`config.mk`:
```
export PLATFORM = ihp-sg13g2
export DESIGN_NAME = button_decrement_ctrl
export DESIGN_NICKNAME = d
export VERILOG_FILES = /design/src/rtl/countdown_pkg.sv /design/src/rtl/sync_2ff.sv /design/src/rtl/button_decrement_ctrl.sv
export SDC_FILE = /design/constraint.sdc
export NUM_CORES = 1
export LEC_CHECK = 0
export BUFFER_PORTS_ARGS = -buffer_cell sg13g2_buf_2
export CAP_MARGIN = 30
export CORE_AREA = 18 18 92 114
export DETAILED_ROUTE_END_ITERATION = 8
export DIE_AREA = 0 0 110 132
export GPL_TIMING_DRIVEN = 0
export PLACE_DENSITY = 0.85
export SLEW_MARGIN = 10
export SYNTH_ARGS = -nofsm -noshare
export SYNTH_HDL_FRONTEND = slang
export SYNTH_SLANG_ARGS = --single-unit
```
`constraint.sdc`:
```
create_clock -name clk -period 1.4 [get_ports clk]
set_clock_uncertainty 0.05 [all_clocks]
set_input_delay 0.07 -clock clk [delete_from_list [all_inputs] [get_ports clk]]
set_output_delay 0.07 -clock clk [all_outputs]
set_load 0.05 [all_outputs]
```
`src/rtl/countdown_pkg.sv`:
```
// Shared types and defaults for the countdown front-end.
// Button FSM encoding plus timing defaults and a width helper.
package countdown_pkg;

    typedef enum logic [2:0] {
        IDLE      = 3'd0,
        PRESS_DEB = 3'd1,
        HELD      = 3'd2,
        REPEAT    = 3'd3,
        REL_DEB   = 3'd4
    } btn_state_t;

    localparam int DEF_DEBOUNCE_CYCLES = 250000;
    localparam int DEF_HOLD_CYCLES     = 25000000;
    localparam int DEF_REPEAT_CYCLES   = 5000000;

    function automatic int max3(input int a, input int b, input int c);
        int m;
        m = a;
        if (b > m) m = b;
        if (c > m) m = c;
        return m;
    endfunction

endpackage

```
`src/rtl/sync_2ff.sv`:
```
// Two-flop synchroniser for one asynchronous input bit.
// Clears to 0 on asynchronous active-low reset.
module sync_2ff (
    input  logic clk,
    input  logic reset,
    input  logic d,
    output logic q
);

    logic meta;

    always_ff @(posedge clk or negedge reset) begin
        if (!reset) begin
            meta <= 1'b0;
            q    <= 1'b0;
        end else begin
            meta <= d;
            q    <= meta;
        end
    end

endmodule

```
`src/rtl/button_decrement_ctrl.sv`:
```
// Debounced push-button to single-cycle decrement strobe,
// with optional auto-repeat while the button is held.
module button_decrement_ctrl
    import countdown_pkg::*;
#(
    parameter int DEBOUNCE_CYCLES = DEF_DEBOUNCE_CYCLES,
    parameter int HOLD_CYCLES     = DEF_HOLD_CYCLES,
    parameter int REPEAT_CYCLES   = DEF_REPEAT_CYCLES,
    parameter int CNT_W           =
        $clog2(max3(DEBOUNCE_CYCLES, HOLD_CYCLES, REPEAT_CYCLES)) + 1
) (
    input  logic       clk,
    input  logic       reset,
    input  logic       btn,
    input  logic       en,
    input  logic       repeat_en,
    output logic       dec_pulse,
    output logic       pressed,
    output logic [2:0] state_o
);

    localparam logic [CNT_W-1:0] DEB_LAST  = CNT_W'(DEBOUNCE_CYCLES - 1);
    localparam logic [CNT_W-1:0] HOLD_LAST = CNT_W'(HOLD_CYCLES - 1);
    localparam logic [CNT_W-1:0] REP_LAST  = CNT_W'(REPEAT_CYCLES - 1);
    localparam logic [CNT_W-1:0] CNT_MAX   = '1;

    logic             btn_s;
    btn_state_t       state;
    btn_state_t       state_nx;
    logic [CNT_W-1:0] cnt;
    logic [CNT_W-1:0] cnt_nx;
    logic             pulse_nx;
    logic             pressed_nx;
    logic             restart;

    sync_2ff u_sync (
        .clk   (clk),
        .reset (reset),
        .d     (btn),
        .q     (btn_s)
    );

    always_comb begin
        state_nx = state;
        pulse_nx = 1'b0;
        restart  = 1'b0;
        unique case (state)
            IDLE: begin
                if (btn_s) state_nx = PRESS_DEB;
            end
            PRESS_DEB: begin
                if (!btn_s) begin
                    state_nx = IDLE;
                end else if (cnt == DEB_LAST) begin
                    state_nx = HELD;
                    pulse_nx = 1'b1;
                end
            end
            HELD: begin
                if (!btn_s) begin
                    state_nx = REL_DEB;
                end else if (repeat_en && cnt == HOLD_LAST) begin
                    state_nx = REPEAT;
                    pulse_nx = 1'b1;
                end
            end
            REPEAT: begin
                if (!btn_s) begin
                    state_nx = REL_DEB;
                end else if (repeat_en && cnt == REP_LAST) begin
                    pulse_nx = 1'b1;
                    restart  = 1'b1;
                end
            end
            REL_DEB: begin
                // A bounce back to 1 re-enters HELD without a second pulse
                if (btn_s) begin
                    state_nx = HELD;
                end else if (cnt == DEB_LAST) begin
                    state_nx = IDLE;
                end
            end
            default: state_nx = IDLE;
        endcase

        if (state_nx != state || restart) begin
            cnt_nx = '0;
        end else if (cnt == CNT_MAX) begin
            cnt_nx = cnt;
        end else begin
            cnt_nx = cnt + CNT_W'(1);
        end

        pressed_nx = state_nx inside {HELD, REPEAT, REL_DEB};
    end

    always_ff @(posedge clk or negedge reset) begin
        if (!reset) begin
            state     <= IDLE;
            cnt       <= '0;
            dec_pulse <= 1'b0;
            pressed   <= 1'b0;
        end else begin
            state     <= state_nx;
            cnt       <= cnt_nx;
            dec_pulse <= pulse_nx & en;
            pressed   <= pressed_nx;
        end
    end

    assign state_o = state;

endmodule
```
==> results of run 1 <==
area by class of cell:
class | count | area share [%]
multi-input combinational | 176 | 42.48
inverter | 10 | 1.080
timing repair buffer | 87 | 18.11
sequential | 33 | 32.65
clock buffer | 9 | 2.592
clock inverter | 7 | 0.7559
buffer | 8 | 2.340
where the power goes:
group	internal [W]	total, W	switching, W
sequential	0.00132	0.00133	0.0000163
combinational	0.0000895	0.000175	0.0000858
clock	0.000250	0.000483	0.000233
worst max-delay path, cell delays in order, from the launching register on:
cell      delay, ns
dfrbpq_2       0.20
nand4_1        0.18
buf_2          0.13
or4_1          0.29
o21ai_1        0.18
buf_2          0.15
o21ai_1        0.10
a221oi_1       0.17
layer usage:
layer / GRT usage, % / wire, microns
Metal5: 0 / 101
Metal4: 1.340 / 2034
Metal3: 10.18 / 3578
Metal2: 21.95 / 4476
kinds of logic after synthesis:
group / count (synthesis) / share of synthesized area (%)
muxes: 3 / 1.490
AOI/OAI and AO/OA: 32 / 8.985
and+or+nand+nor: 130 / 36.59
xor gates and xnor gates: 11 / 4.370
DFF: 33 / 44.24
buffers and inverters: 21 / 4.320
state kept, by name, summed over array words and instances, names as in the netlist:
name         cells
u_sync.meta      1
state_o          3
pressed          1
dec_pulse        1
cnt             26
u_sync.q         1
stage by stage:
stage	instances	util (%)	cell area (sq um)	setup slack, ns	hold WS [ns]
floorplan	230	-	3661	0.001958	0.05223
CTS	294	63.01	4373	0.004223	0.1501
finish	330	72.63	5040	-0.2022	0.1479
detailed placement	251	55.19	3830	-0.5526	0.1135
global route	330	72.63	5040	-0.2464	0.1576
global placement	239	53.93	3743	-0.3179	0.1119
cells in the final DEF, fill, tap and decap left out, types with 3 or more instances in the layout:
cell type,synthesis,layout
nor3_2,1,8
nand2b_1,4,4
xor2_1,8,8
dfrbpq_1,33,17
o21ai_1,13,13
or4_1,4,4
buf_2,4,26
buf_1,6,53
nand2_2,0,3
buf_4,0,11
buf_8,1,9
dfrbpq_2,0,16
nand3_1,14,14
a221oi_1,5,5
nor3_1,14,7
or3_1,7,6
xnor2_1,3,3
buf_16,0,3
mux2_1,3,3
and2_1,6,4
nor4_2,2,19
and4_1,5,5
and3_1,4,4
inv_1,10,17
nor4_1,28,11
nand2_1,15,12
nand4_1,12,12
a21oi_1,10,9
nor2_1,10,9
path summary, 6_finish.rpt:
path | startpoint | to | slack [ns]
max in group asynchronous | reset | cnt[8] | 0.51
min | u_sync.meta | u_sync.q | 0.15
max reg2reg | cnt[16] | cnt[10] | -0.20
max | cnt[16] | cnt[10] | -0.20
min in group asynchronous | reset | state_o[1] | 0.20
min reg2reg | u_sync.meta | u_sync.q | 0.15
what timing repair did:
item	in CTS	in global routing
pin swaps	15	26
setup buffers	27	37
endpoints found under the setup margin	31	28
resized for setup	28	52
endpoints found under the hold margin	2	0
hold buffers	2	0
==> qor.txt, run 1 <==
status = finished, violations left
failing checks = negative setup slack
Reg2Reg Depth = 7
Hold WC Path Type = flip-flop to flip-flop
CTS tree = done
Synth top cells by count = 33 x dfrbpq_1, 28 x nor4_1, 15 x nand2_1
Worst Path Max Fanout = 4
Synth warnings = 1
Die H = 132 microns
clock-pin slew on the worst setup and hold paths = 0.04 ns
mean post-synth cell area = 15.89 sq um
initial antenna violation count = 0
ANT cells = 0
hpwl dp = 5.130 mm
Max-Cap Viols = 0
vias in the first global route = 2018
Worst Hold Depth = 0
synth top area cells = dfrbpq_1 44%, nor4_1 8.3%, nand4_1 3.6%, nand3_1 3.5%, nor3_1 3.5%
Final ANT Viol Nets = 0
Area growth, synth to finish = 37.93%
clock root buffer master = buf_4
GPL Wtd Cong = 0.4821
Setup WS post-layout = -0.2022 ns
Max VDD drop = 2.551 mV
worst path arrival time = 1.62 ns
Num CTS Buffers = 9
Worst-Skew Late Latency = 0.23 ns
Design Power = 0.001992 W
fin nets = 330
most common cell in the netlist = dfrbpq_1
Hold Vio Cnt, Final = 0
post-synth top area share = 44.24%
Tot GR Track Use = 7.904%
max-fanout violation count = 0
fraction of layout cells with a size suffix above 1 = 30.61%
Max clock buf depth = 2
Post-Syn Instances = 230
Die Area = 14520 sq um
first-pass detailed-route iteration total = 5
Leakage = 165.4 nW
sequential cell area fraction in the yosys report = 44.24%
TNS Setup = -2.075 ns
Via density = 7.627
drt total wl = 10.19 mm
Peak Freq = 0.6242 GHz
starting density of the core = 52.65%
area of the core = 6940 sq um
RSZ-0062 raised after global routing = yes
power per cell area = 395.2 nW/um^2
first-pass GRT wire length = 12.78 mm
Main synth FF type = dfrbpq_1
synth unique cells = 30
synthesized flop and latch total = 33
Post-Syn Area = 3654 sq um
# setup viols final = 27
startpoint types = flip-flop
largest net degree at the start of global routing = 9
CP Class = flip-flop to flip-flop
period utilisation layout = 114.4%
Post-Syn Nets = 235
DR iter-0 viols = 255
Worst EP required = 1.42 ns
Critical Path End Type = flip-flop
cell taking the most area after synthesis = dfrbpq_1
Worst-Margin Slew = 0.3029 ns
via count = 2517
Multi-input gate area = 2141 sq um
Reg area = 1646 sq um
Port Buffers = 9
Die W = 110 microns
drt drc = 0
num rows = 25
htree depth = 3
I/O pins = 10
global route overflow = 0
tap cells = 0
min Tclk post-route = 1.602 ns
Clock Sink Count = 33
average wire per standard cell = 30.88 microns
Relative slew margins = 87.92%
Slew Limit Fails = 0
fillcell total = 250
Note: power is estimated with default switching activity, not from simulation.
==> run 2, diff against run 1 <==
--- a/config.mk
+++ b/config.mk
@@ -5,11 +5,12 @@
 export SDC_FILE = /design/constraint.sdc
 export NUM_CORES = 1
 export LEC_CHECK = 0
+export ABC_AREA = 1
 export BUFFER_PORTS_ARGS = -buffer_cell sg13g2_buf_2
 export CAP_MARGIN = 30
-export CORE_AREA = 18 18 92 114
+export CORE_AREA = 18 18 91 112
 export DETAILED_ROUTE_END_ITERATION = 8
-export DIE_AREA = 0 0 110 132
+export DIE_AREA = 0 0 109 130
 export GPL_TIMING_DRIVEN = 0
 export PLACE_DENSITY = 0.85
 export SLEW_MARGIN = 10
==> run 2 against run 1 <==
  * Synthesized cell count up 8.3%
  * Cell area down 9.0%
  * Global-route usage decreased by 1.0 points
  * Non-clock buffer count decreased by 21
  * Total power up 50%
  * Flip-flop and latch count unchanged
  * Synthesized area is 3.4% lower
  * Core utilization decreased by 2.9 points
  * Routed wire length decreased by 31%
  * Critical path type unchanged
  * The run still ends with negative setup slack unresolved
  * Largest cell class unchanged
  * Final cell count rose by 1.2%
  * Setup slack got worse by 0.22 ns
==> qor.txt, run 2 <==
commonest cells after routing, fill and taps aside = 48 x nand2_1, 43 x buf_1, 35 x inv_1 (was 53 x buf_1, 26 x buf_2, 19 x nor4_2)
Setup WS post-layout = -0.4196 ns (was -0.2022 ns)
Worst-Margin Slew = 0.2354 ns (was 0.3029 ns)
max FFs per register = 26 (unchanged)
Die H = 130 microns (was 132 microns)
GPL Wtd Cong = 0.4693 (was 0.4821)
cell taking the most area after synthesis = dfrbpq_1 (unchanged)
Sw Ratio = 28.19% (was 16.84%)
Clock Power Share = 16.3% (was 24.3%)
most common cell after layout, fill and taps aside = nand2_1 (was buf_1)
net switching power figure = 0.0008413 W (was 0.0003355 W)
global route overflow = 0 (unchanged)
Synth top cells by count = 60 x nand2_1, 36 x inv_1, 33 x dfrbpq_1 (was 33 x dfrbpq_1, 28 x nor4_1, 15 x nand2_1)
fin nets = 334 (was 330)
htree depth = 3 (unchanged)
wl on Metal2 = 3.875 mm (was 4.476 mm)
RSZ-0062 raised after global routing = yes (unchanged)
Tot GR Track Use = 6.877% (was 7.904%)
power per cell area = 651.0 nW/um^2 (was 395.2 nW/um^2)
num rows = 24 (was 25)
Post-Syn Nets = 254 (was 235)
first-pass detailed-route iteration total = 4 (was 5)
status = finished, violations left (unchanged)
WL Metal4 = 604 microns (was 2.034 mm)
CP Class = flip-flop to flip-flop (unchanged)
Die W = 109 microns (was 110 microns)
synth unique cells = 21 (was 30)
startpoint types = flip-flop (unchanged)
Relative slew margins = 90.61% (was 87.92%)
clock-pin slew on the worst setup and hold paths = 0.04 ns (about the same)
CTS tree = done (unchanged)
Final ANT Viol Nets = 0 (unchanged)
synth top area cells = dfrbpq_1 46%, nand2_1 12%, inv_1 5.5%, xnor2_1 5.3%, nor2_1 3.7% (was dfrbpq_1 44%, nor4_1 8.3%, nand4_1 3.6%, nand3_1 3.5%, nor3_1 3.5%)
Port Buffers = 9 (unchanged)
sequential cell area fraction in the yosys report = 45.79% (was 44.24%)
Synth warnings = 1 (unchanged)
Pint = 0.002143 W (was 0.001656 W)
starting density of the core = 53.70% (was 52.65%)
failing checks = negative setup slack (unchanged)
synthesized flop and latch total = 33 (unchanged)
part of the power in registers = 48.7% (was 66.9%)
fin area = 4585 sq um (was 5040 sq um)
Worst EP required = 1.47 ns (was 1.42 ns)
vias in the first global route = 1798 (was 2018)
Comb power frac = 35.0% (was 8.8%)
worst path arrival time = 1.88 ns (was 1.62 ns)
# setup viols final = 26 (was 27)
clock root buffer master = buf_4 (unchanged)
via count = 1924 (was 2517)
Metal3 wire length = 2.562 mm (was 3.578 mm)
pre-CTS setup slack = -0.8797 ns (was -0.5526 ns)
hpwl dp = 4.334 mm (was 5.130 mm)
Max-Cap Viols = 0 (unchanged)
max-fanout violation count = 0 (unchanged)
Worst-Skew Late Latency = 0.23 ns (about the same)
Largest Register = cnt (unchanged)
Die Area = 14170 sq um (was 14520 sq um)
post-synth top area share = 45.79% (was 44.24%)
Leakage = 156.1 nW (was 165.4 nW)
Hold Vio Cnt, Final = 0 (unchanged)
dpl cell area = 3680 sq um (was 3830 sq um)
Post-Syn Area = 3531 sq um (was 3654 sq um)
period utilisation layout = 130.0% (was 114.4%)
Main synth FF type = dfrbpq_1 (unchanged)
Area growth, synth to finish = 29.86% (was 37.93%)
mean post-synth cell area = 14.18 sq um (was 15.89 sq um)
Num CTS Buffers = 9 (unchanged)
drt drc = 0 (unchanged)
first-pass GRT wire length = 10.63 mm (was 12.78 mm)
Max clock buf depth = 2 (unchanged)
Clock Sink Count = 33 (unchanged)
Slew Limit Fails = 0 (unchanged)
largest net degree at the start of global routing = 9 (unchanged)
Post-Syn Instances = 249 (was 230)
Critical Path End Type = flip-flop (unchanged)
most common cell in the netlist = nand2_1 (was dfrbpq_1)
average wire per standard cell = 21.08 microns (was 30.88 microns)
min Tclk post-route = 1.820 ns (was 1.602 ns)
area of the core = 6575 sq um (was 6940 sq um)
drt total wl = 7.042 mm (was 10.19 mm)
I/O pins = 10 (unchanged)
DR iter-0 viols = 190 (was 255)
Hold WC Path Type = input pin to asynchronous set/reset pin (was flip-flop to flip-flop)
ANT cells = 0 (unchanged)
Worst Path Max Fanout = 8 (was 4)
fraction of layout cells with a size suffix above 1 = 31.14% (was 30.61%)
tap cells = 0 (unchanged)
initial antenna violation count = 0 (unchanged)
Max VDD drop = 7.434 mV (was 2.551 mV)
Via density = 5.760 (was 7.627)
Peak Freq = 0.5496 GHz (was 0.6242 GHz)
-- run 2: cell count changes after synthesis, sizes merged, moves of 8 or more --
cell	before	now
nand2	15	71
nor4	30	1
inv	10	36
xnor2	3	13
o21ai	13	4
nand4	12	4
nor2	10	18
or3	8	0
-- run 2: path summary, 6_finish.rpt --
kind / depth (start not counted) / from / end / slack [ns]
min in group clk: 0 / u_sync.meta / u_sync.q / 0.15
worst min-delay path: 2 / reset / cnt[3] / 0.12
max in group asynchronous: 3 / reset / cnt[4] / 0.87
worst min register to register: 0 / u_sync.meta / u_sync.q / 0.15
worst max-delay path: 14 / cnt[1] / cnt[2] / -0.42
worst max register to register: 14 / cnt[1] / cnt[2] / -0.42
-- run 2: per-layer routing --
layer	vias up	share of wire [%]	track usage [%]
Metal5	-	0	0
Metal3	98	36	9.125
Metal2	850	55	19.08
Metal1	976	-	-
Metal4	0	8.6	0.7365
-- run 2: critical path, cell delays in order, from the launching register on --
cell and delay, ns:
dfrbpq_2 0.19, nand2_2 0.06, nor3_2 0.09, nand3_1 0.13
buf_2 0.11, nor3_2 0.09, nand4_1 0.16, nor3_2 0.15
nand3_1 0.16, nor3_2 0.09, nand3_1 0.13, buf_8 0.11
buf_16 0.07, buf_16 0.07, nand2_2 0.02
-- run 2: area by class of cell --
class | count | area [sq um]
buffer | 4 | 99.79
clock buffer | 9 | 130.6
clock inverter | 7 | 38.10
fill | 308 | 1990
inverter | 36 | 210.5
multi-input combinational | 175 | 1782
sequential | 33 | 1633
timing repair buffer | 70 | 691.3
-- run 2: timing repair --
item                                   in CTS  in global routing
hold buffers                                2                  0
endpoints found under the hold margin       2                  0
setup buffers                              40                 19
setup endpoints to repair                  27                 27
gates resized for setup                    30                 44
gates cloned                                0                  0
pin swaps                                  15                 20
-- run 2: power groups by stage --
stage	registers, W	logic (W)	clock network, W
3_3_place_gp	0.00146	0.000598	0
3_5_place_dp	0.00147	0.000632	0
4_1_cts	0.00145	0.000827	0.000496
6_report	0.00145	0.00104	0.000486
5_1_grt	0.00146	0.00112	0.000539
2_1_floorplan	0.00153	0.000376	0
-- run 2: cell families after synthesis --
group	Yosys count	synth area share, %
flip-flops	33	45.79
AND/OR/NAND/NOR	139	34.07
buffers and inverters	41	7.862
AO/OA/AOI/OAI	17	4.471
XOR/XNOR	19	7.811
-- run 2: per-stage QoR --
stage               instances  total power [W]  setup TNS [ns]  utilization (%)  hold WS (ns)
floorplan                 249         0.001910          -7.062                -       0.05223
global placement          258         0.002060          -14.06            55.08        0.1135
detailed placement        266         0.002099          -17.55            55.96        0.1131
CTS                       318         0.002773          -10.08            65.04        0.1210
global route              334         0.003123          -13.04            69.73        0.1295
finish                    334         0.002985          -9.884            69.73        0.1235
==> run 3, diff against run 2 <==
--- a/config.mk
+++ b/config.mk
@@ -11,7 +11,7 @@
 export CORE_AREA = 18 18 91 112
 export DETAILED_ROUTE_END_ITERATION = 8
 export DIE_AREA = 0 0 109 130
-export GPL_TIMING_DRIVEN = 0
+export GPL_TIMING_DRIVEN = 1
 export PLACE_DENSITY = 0.85
 export SLEW_MARGIN = 10
 export SYNTH_ARGS = -nofsm -noshare
==> run 3 against run 2 <==
  * The flow still finishes with violations (negative setup slack)
  * Maximum frequency grew 4.6%
  * Die area is the same
  * Non-clock buffer count up 52
  * Routed wire length is 11% higher
  * Total power is 1.3% lower
  * Global-route usage rose by 0.69 points
  * Critical path depth increased by 2
  * Combinational power about the same
  * Register-to-register slack better by 0.08 ns
  * First-iteration DRC count rose by 19%
  * Sequential share of layout area is 1.9 points lower
==> qor.txt, run 3 (same netlist as run 2, synthesis figures left out) <==
worst path arrival time = 1.78 ns (was 1.88 ns)
Design Power = 0.002947 W (was 0.002985 W)
initial antenna violation count = 0 (unchanged)
placed insts = 347 (was 266)
RR Endpoint = cnt[17] (was cnt[2])
status = finished, violations left (unchanged)
Worst-Margin Slew = 0.2256 ns (was 0.2354 ns)
Die H = 130 microns (unchanged)
wl on Metal2 = 4.083 mm (was 3.875 mm)
GPL Wtd Cong = 0.4840 (was 0.4693)
period utilisation layout = 124.3% (was 130.0%)
hold_ws = 0.05406 ns (was 0.1235 ns)
Crit. Startpoint = cnt[10] (was cnt[1])
CTS tree = done (unchanged)
Metal3 wire length = 2.656 mm (was 2.562 mm)
drt drc = 0 (unchanged)
failing checks = negative setup slack (unchanged)
Reg area = 1624 sq um (was 1633 sq um)
drt total wl = 7.810 mm (was 7.042 mm)
RSZ-0062 raised after global routing = yes (unchanged)
Tot GR Track Use = 7.566% (was 6.877%)
Area growth, synth to finish = 36.54% (was 29.86%)
fillcell total = 281 (was 308)
htree depth = 3 (unchanged)
# setup viols final = 26 (unchanged)
Final ANT Viol Nets = 0 (unchanged)
area of the core = 6575 sq um (unchanged)
first-pass GRT wire length = 11.92 mm (was 10.63 mm)
num rows = 24 (unchanged)
commonest cells after routing, fill and taps aside = 97 x buf_1, 49 x nand2_1, 41 x inv_1 (was 48 x nand2_1, 43 x buf_1, 35 x inv_1)
Reg2Reg Depth = 16 (was 14)
Worst Path Max Fanout = 4 (was 8)
power per cell area = 611.3 nW/um^2 (was 651.0 nW/um^2)
Crit Reg-Reg Startpoint = cnt[10] (was cnt[1])
DR iter-0 viols = 227 (was 190)
R2R Setup Slk = -0.34 ns (was -0.42 ns)
Critical Path End Type = flip-flop (unchanged)
Top Usage Layer GRT = Metal2 (unchanged)
Hold Vio Cnt, Final = 0 (unchanged)
average wire per standard cell = 20.23 microns (was 21.08 microns)
Relative slew margins = 91.00% (was 90.61%)
Num CTS Buffers = 9 (unchanged)
Port Buffers = 9 (unchanged)
largest net degree at the start of global routing = 9 (unchanged)
fin nets = 386 (was 334)
vias in the first global route = 1988 (was 1798)
CP Class = flip-flop to flip-flop (unchanged)
I/O pins = 10 (unchanged)
Clock Sink Count = 33 (unchanged)
WL Metal4 = 1.020 mm (was 604 microns)
Largest Register = cnt (unchanged)
min Tclk post-route = 1.740 ns (was 1.820 ns)
Slew Limit Fails = 0 (unchanged)
startpoint types = flip-flop (unchanged)
Multi-input gate area = 1727 sq um (was 1782 sq um)
GRT Metal2 Usage = 21.33% (was 19.08%)
ANT cells = 0 (unchanged)
via count = 2156 (was 1924)
first-pass detailed-route iteration total = 5 (was 4)
Setup WS post-layout = -0.3402 ns (was -0.4196 ns)
clock-pin slew on the worst setup and hold paths = 0.04 ns (about the same)
Setup crit end = cnt[17] (was cnt[2])
Via density = 5.585 (was 5.760)
Leakage = 145.1 nW (was 156.1 nW)
most common cell after layout, fill and taps aside = buf_1 (was nand2_1)
fraction of layout cells with a size suffix above 1 = 20.98% (was 31.14%)
TNS Setup = -7.893 ns (was -9.884 ns)
Metal4 Track Usage GR = 0.8704% (was 0.7365%)
Max VDD drop = 4.030 mV (was 7.434 mV)
hpwl dp = 5.234 mm (was 4.334 mm)
Worst EP required = 1.44 ns (was 1.47 ns)
starting density of the core = 53.70% (unchanged)
Max clock buf depth = 2 (unchanged)
Max-Cap Viols = 0 (unchanged)
Die W = 109 microns (unchanged)
Peak Freq = 0.5746 GHz (was 0.5496 GHz)
Cell Count, Final, Fillers Out = 386 (was 334)
Hold WC Path Type = input pin to asynchronous set/reset pin (unchanged)
pre-CTS setup slack = -0.3048 ns (was -0.8797 ns)
grt Metal3 use = 9.748% (was 9.125%)
max-fanout violation count = 0 (unchanged)
Die Area = 14170 sq um (unchanged)
Worst-Skew Late Latency = 0.22 ns (was 0.23 ns)
max FFs per register = 26 (unchanged)
tap cells = 0 (unchanged)
global route overflow = 0 (unchanged)
clock root buffer master = buf_4 (unchanged)
run 3: changes by cell type in the layout (fill, tap and decap cells not counted), sizes merged:
cell,previous run,this run
buf,81,133
run 3: where the power goes:
part / switching (W) / internal [W] / total, W
clock network: 0.000224 / 0.000250 / 0.000474
logic: 0.000559 / 0.000482 / 0.00104
registers: 0.0000297 / 0.00140 / 0.00143
run 3: through the flow:
stage | instance area, sq um | util [%]
floorplan | 3540 | -
global placement | 4267 | 64.90
global route | 4821 | 73.32
CTS | 4727 | 71.88
finish | 4821 | 73.32
detailed placement | 4267 | 64.90
run 3: how the worst min path moves through the flow:
stage | startpoint | to | slack [ns]
2_1_floorplan | btn | u_sync.meta | 0.05
3_3_place_gp | btn | u_sync.meta | 0.11
3_5_place_dp | btn | u_sync.meta | 0.11
4_1_cts | reset | cnt[0] | 0.04
5_1_grt | reset | cnt[0] | 0.05
6_report | reset | cnt[0] | 0.05
run 3: repair_timing:
item / in CTS / in global routing
pin swaps: 5 / 4
resized for setup: 28 / 13
setup endpoints to repair: 26 / 27
setup buffers: 15 / 8
cloned: 0 / 0
hold buffers: 2 / 0
hold endpoints to repair: 2 / 0
run 3: cell type report:
class / count / share of cell area [%]
Multi-Input combinational cell: 175 / 35.83
Sequential cell: 33 / 33.68
Timing Repair Buffer: 126 / 22.85
Inverter: 36 / 4.140
Clock buffer: 9 / 2.710
Clock inverter: 7 / 0.7904
run 3: critical path: stages, from the launching register on:
cell and delay (ns):
dfrbpq_1 0.20, inv_1 0.05, nand2_1 0.08, nor3_1 0.16
nand2_1 0.09, nor2_1 0.08, nand2_1 0.09, nor2b_1 0.09
nor2_1 0.06, nand2_2 0.04, nand2_1 0.06, nand2_1 0.04
nor2b_2 0.14, buf_1 0.10, nand3_1 0.10, buf_2 0.11
a21oi_1 0.07
run 3: per-layer routing:
metal | vias up | part of all wire, %
Metal1 | 1080 | -
Metal2 | 920 | 52
Metal3 | 151 | 34
Metal4 | 5 | 13
Metal5 | - | 0.61
